## config.mk

```make
export PLATFORM = ihp-sg13g2
export DESIGN_NAME = reset_requester
export DESIGN_NICKNAME = d
export VERILOG_FILES = /design/src/rtl/reset_requester.sv
export SDC_FILE = /design/constraint.sdc
export NUM_CORES = 1
export LEC_CHECK = 0
export ABC_AREA = 1
export BUFFER_PORTS_ARGS = -buffer_cell sg13g2_buf_4
export CORE_UTILIZATION = 58
export DETAILED_ROUTE_END_ITERATION = 6
export GPL_TIMING_DRIVEN = 0
export PLACE_DENSITY = 0.82
export SYNTH_ARGS = -nofsm -noshare
export SYNTH_HDL_FRONTEND = slang
export SYNTH_SLANG_ARGS = --single-unit
```

## constraint.sdc

```tcl
create_clock -name clk -period 1.6 [get_ports clk]
set_input_delay 0.16 -clock clk [delete_from_list [all_inputs] [get_ports clk]]
set_output_delay 0.16 -clock clk [all_outputs]
set_load 0.02 [all_outputs]
```

## src/rtl/reset_requester.sv

```systemverilog
// reset_requester: turns a debounced reset button, a software strobe and a
// watchdog expiry into a fixed-length active-low reset request. It also
// records the cause of the last request and how many requests were issued.
module reset_requester #(
    parameter int DEBOUNCE_CYCLES = 16,
    parameter int HOLD_CYCLES     = 8
) (
    input  logic        clk,
    input  logic        reset_n,
    input  logic        button_n,
    input  logic        sw_reset_strobe,
    input  logic        wdt_kick,
    input  logic [15:0] wdt_timeout,
    output logic        reset_req,
    output logic [1:0]  reset_cause,
    output logic [7:0]  reset_count
);

    localparam int DB_W = $clog2(DEBOUNCE_CYCLES + 1);
    localparam int HD_W = $clog2(HOLD_CYCLES + 1);
    // The count holds the number of qualifying samples already seen, so the
    // sample that completes the run arrives while the count is at N-1.
    localparam logic [DB_W-1:0] DB_LAST = DB_W'(DEBOUNCE_CYCLES - 1);
    localparam logic [HD_W-1:0] HD_LAST = HD_W'(HOLD_CYCLES - 1);

    typedef enum logic [1:0] {
        LOCKOUT  = 2'd0,
        IDLE     = 2'd1,
        DEBOUNCE = 2'd2,
        ASSERT   = 2'd3
    } state_t;

    state_t            state_q;
    logic [1:0]        sync_q;
    logic [DB_W-1:0]   db_cnt_q;
    logic [HD_W-1:0]   hold_q;
    logic              req_q;
    logic [15:0]       wdt_q;
    logic [1:0]        cause_q;
    logic [7:0]        count_q;

    logic              btn;
    logic              wdt_expire;
    logic              btn_fire;
    logic              fire;
    logic [1:0]        cause_d;

    assign btn = sync_q[1];

    // A kick on the expiry edge wins, so it masks the expiry.
    assign wdt_expire = (wdt_timeout != 16'd0) && (wdt_q == wdt_timeout) && !wdt_kick;

    // Button fires on the sample that completes a full low run.
    always_comb begin
        btn_fire = 1'b0;
        case (state_q)
            IDLE:     btn_fire = !btn && (DEBOUNCE_CYCLES == 1);
            DEBOUNCE: btn_fire = !btn && (db_cnt_q == DB_LAST);
            default:  btn_fire = 1'b0;
        endcase
    end

    // Triggers are only honoured outside the hold; priority watchdog > software > button.
    always_comb begin
        fire    = (state_q != ASSERT) && (wdt_expire || sw_reset_strobe || btn_fire);
        cause_d = 2'b01;
        if (wdt_expire) begin
            cause_d = 2'b11;
        end else if (sw_reset_strobe) begin
            cause_d = 2'b10;
        end
    end

    // Two-flop synchronizer for the asynchronous button; idles released.
    always_ff @(posedge clk or negedge reset_n) begin
        if (!reset_n) begin
            sync_q <= 2'b11;
        end else begin
            sync_q <= {sync_q[0], button_n};
        end
    end

    // Watchdog counter: saturating, cleared by kick, by disable and on request.
    always_ff @(posedge clk or negedge reset_n) begin
        if (!reset_n) begin
            wdt_q <= 16'd0;
        end else if ((wdt_timeout == 16'd0) || wdt_kick || fire) begin
            wdt_q <= 16'd0;
        end else if (wdt_q != 16'hFFFF) begin
            wdt_q <= wdt_q + 16'd1;
        end
    end

    // Cause and saturating request count update once per request.
    always_ff @(posedge clk or negedge reset_n) begin
        if (!reset_n) begin
            cause_q <= 2'b00;
            count_q <= 8'd0;
        end else if (fire) begin
            cause_q <= cause_d;
            if (count_q != 8'hFF) begin
                count_q <= count_q + 8'd1;
            end
        end
    end

    // Main FSM: lockout until the button is seen released, debounce presses,
    // and hold the registered request low for the hold period.
    always_ff @(posedge clk or negedge reset_n) begin
        if (!reset_n) begin
            state_q  <= LOCKOUT;
            db_cnt_q <= '0;
            hold_q   <= '0;
            req_q    <= 1'b1;
        end else if (fire) begin
            state_q  <= ASSERT;
            db_cnt_q <= '0;
            hold_q   <= '0;
            req_q    <= 1'b0;
        end else begin
            case (state_q)
                LOCKOUT: begin
                    if (btn) begin
                        if (db_cnt_q == DB_LAST) begin
                            state_q  <= IDLE;
                            db_cnt_q <= '0;
                        end else begin
                            db_cnt_q <= db_cnt_q + DB_W'(1);
                        end
                    end else begin
                        db_cnt_q <= '0;
                    end
                end
                IDLE: begin
                    if (!btn) begin
                        state_q  <= DEBOUNCE;
                        db_cnt_q <= DB_W'(1);
                    end
                end
                DEBOUNCE: begin
                    if (btn) begin
                        state_q  <= IDLE;
                        db_cnt_q <= '0;
                    end else begin
                        db_cnt_q <= db_cnt_q + DB_W'(1);
                    end
                end
                ASSERT: begin
                    if (hold_q == HD_LAST) begin
                        req_q   <= 1'b1;
                        hold_q  <= '0;
                        // A button request must see a release before re-arming.
                        state_q <= (cause_q == 2'b01) ? LOCKOUT : IDLE;
                    end else begin
                        hold_q <= hold_q + HD_W'(1);
                    end
                end
                default: begin
                    state_q <= LOCKOUT;
                    req_q   <= 1'b1;
                end
            endcase
        end
    end

    assign reset_req   = req_q;
    assign reset_cause = cause_q;
    assign reset_count = count_q;

endmodule

```

==> results of run 1 <==
synthesized netlist by cell type:
library cell / n
a21o_1: 3
a21oi_1: 19
and2_1: 2
and3_1: 1
buf_16: 1
buf_4: 1
dfrbpq_1: 40
inv_1: 27
inv_4: 2
nand2_1: 63
nand2_2: 6
nand2b_1: 2
nand2b_2: 1
nand3_1: 5
nand4_1: 5
nor2_1: 45
nor2_2: 2
nor2b_1: 9
nor2b_2: 3
nor3_1: 8
nor3_2: 2
o21ai_1: 9
xnor2_1: 19
xor2_1: 5
layout make-up:
type | count | share of cell area, %
flip-flops and latches | 40 | 39.91
repair buffers | 60 | 14.06
inverters | 29 | 3.424
plain buffers | 2 | 1.399
clock buffers | 9 | 2.651
multi-input cells | 209 | 38.55
critical path: stages (launching register included):
cell and delay (ns):
dfrbpq_2 0.20, nand2_2 0.06, nor2_2 0.08, nand4_1 0.09
buf_2 0.11, nor3_2 0.10, nand2_2 0.07, nor2b_2 0.07
nand3_1 0.11, buf_8 0.11, buf_16 0.07, buf_4 0.09
nand3_1 0.08, nand2_2 0.05, nor2_1 0.06
metrics by stage:
stage	setup TNS, ns	util (%)	worst slack [ns]	instances
after floorplan	0	-	0.2901	280
after global placement	0	68.45	0.01640	311
after detailed placement	-2.237	69.65	-0.2356	322
after CTS	-0.01070	72.25	-0.01070	335
after global routing	0	74.33	0.002663	349
final	0	74.33	0.1118	349
final timing paths:
path / startpoint / to / slack [ns] / cells past startpoint
min in group asynchronous: reset_n / wdt_q[12] / 0.27 / 2
min: button_n / sync_q[0] / 0.05 / 2
max reg2reg: wdt_q[0] / wdt_q[8] / 0.11 / 14
max: wdt_q[0] / wdt_q[8] / 0.11 / 14
max in group asynchronous: reset_n / reset_count[1] / 0.75 / 4
min reg2reg: sync_q[0] / sync_q[1] / 0.19 / 0
state kept, by name, summed over array words and instances (netlist names):
name / count
reset_count: 8
state_q: 2
reset_cause: 2
sync_q: 2
hold_q: 4
wdt_q: 16
reset_req: 1
db_cnt_q: 5
logic make-up after synthesis:
group                  after synthesis  synth area share, %
XOR/XNOR                            24                8.522
buffers and inverters               31                5.593
flip-flops                          40                47.94
AO/OA/AOI/OAI                       31                7.146
AND/OR/NAND/NOR                    154                30.80
where the power goes:
part	switching, mW	internal, mW	total [mW]
clock network	0.220	0.206	0.426
registers	0.111	1.62	1.74
logic	0.425	0.346	0.771
total	0.756	2.18	2.93
layer usage:
metal / share of wire, % / global-route usage [%] / vias to the layer above
Metal3: 40 / 10.89 / 56
Metal4: 3.9 / 0 / 0
Metal5: 0 / 0 / -
Metal1: - / - / 1053
Metal2: 56 / 19.85 / 872
what timing repair did:
item / 4_1_cts / 5_1_grt
setup endpoints to repair: 12 / 21
setup buffers: 4 / 14
pin swaps: 4 / 7
cloned: 0 / 0
resized for setup: 5 / 7
==> results.sh, run 1 <==
export IMPL_dp_hpwl_um=5471
export IMPL_period_minus_slack_ns=1.488
export IMPL_layout_drive_gt1_share_pct=19.48
export IMPL_syn_avg_cell_area_um2=14.60
export IMPL_die_width_um=119.0
export IMPL_wl_metal4_um=287
export IMPL_portBuffers=31
export IMPL_final_cell_mix="nand2_1 (63), nor2_1 (45), buf_4 (44)"
export IMPL_fin_crit_sh_pct=93.01
export IMPL_drv_fanout=0
export IMPL_die_area_um2=14150
export IMPL_pin_count=32
export IMPL_wl_metal3_um=2926
export IMPL_overflow=0
export IMPL_status="complete, no violations"
export IMPL_tapCellCount=0
export IMPL_power_density_nw_per_um2=595.0
export IMPL_peakVddDrop_v=0.003511
export IMPL_ys_seq_area_share_pct=47.94
export IMPL_num_rows=21
export IMPL_cts_root_buf="buf_4"
export IMPL_antenna_found_initial=0
export IMPL_htree_num_levels=3
export IMPL_finish_instance_area_um2=4928
export IMPL_drc=0
export IMPL_grt_pass1_wl_um=11610
export IMPL_worstSetupEndpointType="register"
export IMPL_cts_buffers=9
export IMPL_startpoint_type="register"
export IMPL_first_iter_violations=113
export IMPL_fmax_ghz=0.6720
export IMPL_synth_warning_count=1
export IMPL_fp_dieH_um=119.0
export IMPL_grt_start_max_net_pins=9
export IMPL_cp_required_ns=1.71
export IMPL_clock_sinks=40
export IMPL_final_fill_count=296
export IMPL_hold_violations=0
export IMPL_routedWlPerCell_um=21.02
export IMPL_hold_class="in -> reg"
export IMPL_multi_input_comb_area_um2=1900
export IMPL_placed_area_um2=4618
export IMPL_gp_congestion=0.5124
export IMPL_clk_pin_slew_ns=0.04
export IMPL_clock_path_buffers=2
export IMPL_metal2Wirelength_um=4123
export IMPL_hold_slack_ns=0.05343
export IMPL_maxSlewViolCount=0
export IMPL_num_vias=1981
export IMPL_grt_use_total_pct=7.410
export IMPL_clock_latency_ns=0.23
export IMPL_rsz0062_at_grt="false"
export IMPL_ys_ff_latch=40
export IMPL_netlist_area_leader_share_pct=47.94
export IMPL_ant_nets=0
export IMPL_worstSetupPathType="reg -> reg"
export IMPL_syn_num_nets=301
export IMPL_critical_path_arrival_ns=1.59
export IMPL_power_leakage_nw=137.2
export IMPL_setup_violations_final=0
export IMPL_final_nets=372
export IMPL_diodes=0
export IMPL_final_setup_skew_ns=0.006012
export IMPL_core_area_um2=6630
export IMPL_cp_max_fo=8
export IMPL_wl_um=7337
export IMPL_synth_area_leader_cell="dfrbpq_1"
export IMPL_area_delta_synth_final_pct=20.55
export IMPL_layout_commonest_cell="nand2_1"
export IMPL_hold_buffers=0
export IMPL_syn_area_um2=4088
export IMPL_slew_headroom_pct=89.98
export IMPL_worstMarginPinSlew_ns=0.2513
export IMPL_yosys_cell_types_count=24
export IMPL_synth_area_top_cells="dfrbpq_1 (48%), nand2_1 (11%), nor2_1 (8.0%)"
export IMPL_drt_pass1_iterations=4
export IMPL_register_area_um2=1967
export IMPL_cap_viol_max_count=0
export IMPL_viasPerCell=5.676
export IMPL_synthCells=280
export IMPL_p_total_mw=2.932
export IMPL_cts_tree="done"
export IMPL_grt_pass1_vias=1927
export IMPL_start_util_pct=61.66
Power figures use the tool's default switching activity.
==> inputs of run 2 (changes only) <==
--- a/config.mk
+++ b/config.mk
@@ -6,11 +6,14 @@
 export NUM_CORES = 1
 export LEC_CHECK = 0
 export ABC_AREA = 1
+export ABC_CLOCK_PERIOD_IN_PS = 1600
 export BUFFER_PORTS_ARGS = -buffer_cell sg13g2_buf_4
-export CORE_UTILIZATION = 58
+export CELL_PAD_IN_SITES_DETAIL_PLACEMENT = 0
+export CELL_PAD_IN_SITES_GLOBAL_PLACEMENT = 1
+export CORE_UTILIZATION = 45
 export DETAILED_ROUTE_END_ITERATION = 6
 export GPL_TIMING_DRIVEN = 0
-export PLACE_DENSITY = 0.82
+export PLACE_DENSITY_LB_ADDON = 0.1
 export SYNTH_ARGS = -nofsm -noshare
 export SYNTH_HDL_FRONTEND = slang
 export SYNTH_SLANG_ARGS = --single-unit
==> run 2 against run 1 <==
Sequential power barely moved. Final cell count is 2.6% higher. Worst setup slack got worse by 0.026 ns. Fmax is 1.7% lower. Critical path depth is 1 lower. Global-route usage is 1.1 points lower. Clock power increased by 3%. Routed wire length increased by 1.8%. First-iteration DRC count fell by 27%. Critical endpoint is now wdt_q[13].
==> results.sh, run 2 (synthesized netlist as in run 1, its figures left out) <==
export IMPL_largest_reg_flops=16
export IMPL_diodes=0
export IMPL_dp_hpwl_um=5486
export IMPL_layout_drive_gt1_share_pct=20.95
export IMPL_largest_register="wdt_q"
export IMPL_first_iter_violations=82
export IMPL_final_fill_count=488
export IMPL_gp_congestion=0.4998
export IMPL_die_area_um2=16980
export IMPL_grt_use_total_pct=6.302
export IMPL_cts_buffers=9
export IMPL_hold_buffers=0
export IMPL_htree_num_levels=3
export IMPL_cp_required_ns=1.71
export IMPL_num_vias=1983
export IMPL_antenna_found_initial=0
export IMPL_die_width_um=130.3
export IMPL_final_cell_mix="nand2_1 (58), buf_4 (44), nor2_1 (42)"
export IMPL_clock_path_buffers=2
export IMPL_fin_crit_sh_pct=94.62
export IMPL_ant_nets=0
export IMPL_slew_headroom_pct=90.90
export IMPL_clock_latency_ns=0.24
export IMPL_drt_pass1_iterations=4
export IMPL_worstMarginPinSlew_ns=0.2282
export IMPL_grt_pass1_vias=1966
export IMPL_portBuffers=31
export IMPL_worstSetupEndpointType="register"
export IMPL_peakVddDrop_v=0.004102
export IMPL_register_area_um2=1963
export IMPL_rsz0062_at_grt="true"
export IMPL_core_area_um2=8622
export IMPL_layout_commonest_cell="nand2_1"
export IMPL_pin_count=32
export IMPL_area_delta_synth_final_pct=23.79
export IMPL_status="complete, no violations"
export IMPL_drv_fanout=0
export IMPL_num_rows=24
export IMPL_grt_start_max_net_pins=9
export IMPL_power_density_nw_per_um2=580.1
export IMPL_routedWlPerCell_um=20.85
export IMPL_final_nets=381
export IMPL_maxSlewViolCount=0
export IMPL_cts_root_buf="buf_4"
export IMPL_hold_class="in -> reg"
export IMPL_setup_violations_final=0
export IMPL_start_util_pct=47.41
export IMPL_hold_violations=0
export IMPL_cts_tree="done"
export IMPL_overflow=0
export IMPL_power_leakage_nw=247.2
export IMPL_tapCellCount=0
export IMPL_multi_input_comb_area_um2=1936
export IMPL_viasPerCell=5.539
export IMPL_grt_pass1_wl_um=11780
export IMPL_drc=0
export IMPL_worstSetupPathType="reg -> reg"
export IMPL_fp_dieH_um=130.3
export IMPL_clk_pin_slew_ns=0.04
export IMPL_dpl_cell_count=322
export IMPL_post_place_ws_ns=-0.3255
export IMPL_clock_sinks=40
export IMPL_cp_max_fo=4
export IMPL_wl_um=7466
export IMPL_instances_no_fill=358
export IMPL_startpoint_type="register"
export IMPL_fmax_ghz=0.6605
export IMPL_period_minus_slack_ns=1.514
export IMPL_cap_viol_max_count=0
export IMPL_final_setup_skew_ns=0.004014
export IMPL_critical_path_arrival_ns=1.63
export IMPL_setup_slack_ns=0.08609
==> run 2: cell count changes in the layout (fill, tap and decap cells not counted), moves of 3 or more <==
cell	previous run	this run
nand2_1	63	58
nor2_2	2	5
nand2_2	6	11
buf_1	23	33
nor2_1	45	42
==> run 2: final timing paths <==
kind | from | to | slack, ns | cells after the start
setup / recovery | wdt_q[1] | wdt_q[13] | 0.09 | 13
hold / removal | button_n | sync_q[0] | 0.04 | 2
setup reg to reg | wdt_q[1] | wdt_q[13] | 0.09 | 13
hold reg to reg | sync_q[0] | sync_q[1] | 0.20 | 0
max in group asynchronous | reset_n | db_cnt_q[1] | 0.74 | 4
min in group asynchronous | reset_n | wdt_q[1] | 0.30 | 2
==> run 2: layout make-up <==
cell class              instances  area share (%)
multi-input cells             209           38.26
plain buffers                   2           1.362
flip-flops and latches         40           38.80
inverters                      29           3.335
clock buffers                   9           2.582
repair buffers                 69           15.67
==> run 2: where the power goes <==
group	internal, mW	total [mW]	switching [mW]
combinational	0.347	0.770	0.423
sequential	1.62	1.73	0.106
clock	0.206	0.438	0.232
total	2.17	2.94	0.761
==> run 2: worst max-delay path, cell delays in order (launching register included) <==
cell	delay, ns
dfrbpq_2	0.21
nand2_2	0.06
nor2_2	0.09
nand4_1	0.16
buf_1	0.11
nor3_2	0.11
nand2_2	0.07
nor2b_2	0.06
nand3_1	0.11
buf_8	0.11
buf_16	0.07
buf_1	0.08
and2_1	0.08
nor3_2	0.07
==> run 2: stage by stage <==
stage | hold WS [ns] | cell area (µm²) | utilization [%] | TNS, ns | power, mW
finish | 0.04306 | 5060 | 58.69 | 0 | 2.936
global placement | 0.1912 | 4538 | 52.63 | -0.3442 | 2.457
detailed placement | 0.1890 | 4618 | 53.56 | -3.365 | 2.486
global route | 0.02391 | 5060 | 58.69 | -0.1376 | 3.094
floorplan | 0.1836 | 4088 | - | 0 | 2.170
CTS | 0.03476 | 4828 | 56.00 | 0 | 2.929
==> run 2: metal layers <==
layer   part of all wire [%]  track usage, %  wire length, µm
Metal3                    44           9.534             3271
Metal5                     0               0                0
Metal2                    55           16.58             4069
Metal4                   1.7               0              124
==> run 2: what timing repair did <==
action                                  CTS  global route
endpoints found under the setup margin   16            27
setup buffers                            10            18
pin swaps                                 2            13
resized for setup                         4            21
==> inputs of run 3 (changes only) <==
--- a/config.mk
+++ b/config.mk
@@ -6,11 +6,11 @@
 export NUM_CORES = 1
 export LEC_CHECK = 0
 export ABC_AREA = 1
-export ABC_CLOCK_PERIOD_IN_PS = 1600
+export ABC_CLOCK_PERIOD_IN_PS = 1780
 export BUFFER_PORTS_ARGS = -buffer_cell sg13g2_buf_4
 export CELL_PAD_IN_SITES_DETAIL_PLACEMENT = 0
 export CELL_PAD_IN_SITES_GLOBAL_PLACEMENT = 1
-export CORE_UTILIZATION = 45
+export CORE_UTILIZATION = 49
 export DETAILED_ROUTE_END_ITERATION = 6
 export GPL_TIMING_DRIVEN = 0
 export PLACE_DENSITY_LB_ADDON = 0.1
==> constraint.sdc (replaced) <==
create_clock -name clk -period 1.78 [get_ports clk]
set_input_delay 0.178 -clock clk [delete_from_list [all_inputs] [get_ports clk]]
set_output_delay 0.178 -clock clk [all_outputs]
set_load 0.02 [all_outputs]
==> run 3 against run 2 <==
Global-route usage is 0.16 points higher. Clock power is 13% lower. Non-clock buffer count is 17 lower. Critical path depth stayed put.
==> results.sh, run 3 (synthesized netlist as in run 1, its figures left out) <==
export IMPL_gp_congestion=0.4745
export IMPL_viasPerCell=5.282
export IMPL_clock_sinks=40
export IMPL_portBuffers=31
export IMPL_num_vias=1801
export IMPL_instances_no_fill=341
export IMPL_cpPeakStageDelay_ns=0.22
export IMPL_startpoint_type="register"
export IMPL_intPower_mw=1.941
export IMPL_antenna_found_initial=0
export IMPL_first_iter_violations=79
export IMPL_crit_buf_inv=3
export IMPL_cts_tree="done"
export IMPL_net_switching_power_mw=0.6515
export IMPL_peakVddDrop_v=0.005851
export IMPL_largest_register="wdt_q"
export IMPL_tapCellCount=0
export IMPL_placed_area_um2=4618
export IMPL_seqPwrFrac_pct=59.9
export IMPL_maxSlewViolCount=0
export IMPL_drt_pass1_iterations=4
export IMPL_cts_root_buf="buf_4"
export IMPL_hold_class="in -> reg"
export IMPL_slew_headroom_pct=90.39
export IMPL_cpMaxStageDelayCell="dfrbpq_1"
export IMPL_fin_crit_sh_pct=90.16
export IMPL_grt_pass1_wl_um=11250
export IMPL_cts_buffers=9
export IMPL_worstSetupEndpointType="register"
export IMPL_area_delta_synth_final_pct=18.11
export IMPL_swShare_pct=25.13
export IMPL_worstReg2RegStart="wdt_q[1]"
export IMPL_cp_common_cell="nand2_2"
export IMPL_final_setup_skew_ns=0.004011
export IMPL_cap_viol_max_count=0
export IMPL_largest_reg_flops=16
export IMPL_core_area_um2=7887
export IMPL_hold_slack_ns=0.07263
export IMPL_clock_latency_ns=0.22
export IMPL_r2r_cells=13
export IMPL_period_minus_slack_ns=1.605
export IMPL_routedWlPerCell_um=20.04
export IMPL_diodes=0
export IMPL_num_rows=23
export IMPL_regToRegSetupSlack_ns=0.18
export IMPL_worstMarginPinSlew_ns=0.2410
export IMPL_dp_hpwl_um=5259
export IMPL_crit_chain="nand2_2, nor2_2, nand4_1, nor3_2, nand2_2, nor2b_2, nand3_1, buf_4, buf_16, buf_2, nand3_1, nand2_2, nor2_1"
export IMPL_endpoint="wdt_q[8]"
export IMPL_power_leakage_nw=216.9
export IMPL_ant_nets=0
export IMPL_setup_violations_final=0
export IMPL_cp_required_ns=1.89
export IMPL_startpoint="wdt_q[1]"
export IMPL_worstSetupPathType="reg -> reg"
export IMPL_timing_rr_end="wdt_q[8]"
export IMPL_htree_num_levels=3
export IMPL_critical_path_arrival_ns=1.71
export IMPL_hold_buffers=0
export IMPL_p_total_mw=2.593
export IMPL_dpl_cell_count=322
export IMPL_crit_family="simple AND/OR/NAND/NOR gates"
export IMPL_clk_pin_slew_ns=0.04
export IMPL_grt_pass1_vias=1927
export IMPL_pin_count=32
export IMPL_hold_violations=0
export IMPL_final_nets=364
export IMPL_fmax_ghz=0.6231
export IMPL_overflow=0
export IMPL_clock_path_buffers=2
export IMPL_pwr_share_comb_pct=25.4
export IMPL_die_width_um=126.3
export IMPL_drv_fanout=0
export IMPL_final_cell_mix="nand2_1 (63), nor2_1 (45), buf_4 (41)"
export IMPL_clock_power_share_pct=14.7
export IMPL_fp_dieH_um=126.3
export IMPL_wl_um=6835
export IMPL_grt_use_total_pct=6.457
export IMPL_layout_commonest_cell="nand2_1"
export IMPL_status="complete, no violations"
export IMPL_cp_max_fo=8
export IMPL_start_util_pct=51.83
export IMPL_power_density_nw_per_um2=537.0
export IMPL_crit_cells=13
export IMPL_drc=0
export IMPL_finish_instance_area_um2=4828
export IMPL_grt_start_max_net_pins=9
export IMPL_layout_drive_gt1_share_pct=18.18
export IMPL_die_area_um2=15960
[run 3: routing by layer]
| metal | vias up | GRT usage [%] | wire length [µm] |
|---|---|---|---|
| Metal1 | 1038 | - | - |
| Metal5 | - | 0 | 0 |
| Metal2 | 745 | 16.67 | 3832 |
| Metal3 | 18 | 9.977 | 2875 |
| Metal4 | 0 | 0 | 127 |
[run 3: repair_timing]
item | in CTS | in global routing
hold endpoints to repair | 0 | 0
endpoints found under the setup margin | 0 | 15
setup buffers | 0 | 10
resized for setup | 0 | 4
[run 3: layout make-up]
class                   count  area (µm²)
repair buffers             52       607.8
fillers                   430        3059
flip-flops and latches     40        1961
clock buffers               9       130.6
multi-input cells         209        1900
plain buffers               2       59.88
inverters                  29       168.7
[run 3: metrics by stage]
| step | worst slack [ns] | util (%) | setup TNS [ns] |
|---|---|---|---|
| 3_3_place_gp | 0.1473 | 57.53 | 0 |
| 5_1_grt | -0.001650 | 61.21 | -0.001650 |
| 4_1_cts | 0.02308 | 60.20 | 0 |
| 3_5_place_dp | -0.1138 | 58.55 | -0.6276 |
| 6_report | 0.1752 | 61.21 | 0 |
| 2_1_floorplan | 0.4701 | - | 0 |
[run 3: how the worst min path moves through the flow]
stage	start	endpoint	slack, ns	cells after the start
floorplan	sync_q[0]	sync_q[1]	0.18	0
global placement	sync_q[0]	sync_q[1]	0.18	0
detailed placement	sync_q[0]	sync_q[1]	0.18	0
CTS	button_n	sync_q[0]	0.06	2
global route	button_n	sync_q[0]	0.05	2
finish	button_n	sync_q[0]	0.07	2
[run 3: power groups by stage]
stage / clock (mW) / sequential (mW) / combinational, mW
floorplan: 0 / 1.60 / 0.351
global placement: 0 / 1.57 / 0.634
detailed placement: 0 / 1.57 / 0.655
CTS: 0.394 / 1.55 / 0.658
global route: 0.429 / 1.57 / 0.740
finish: 0.382 / 1.55 / 0.658
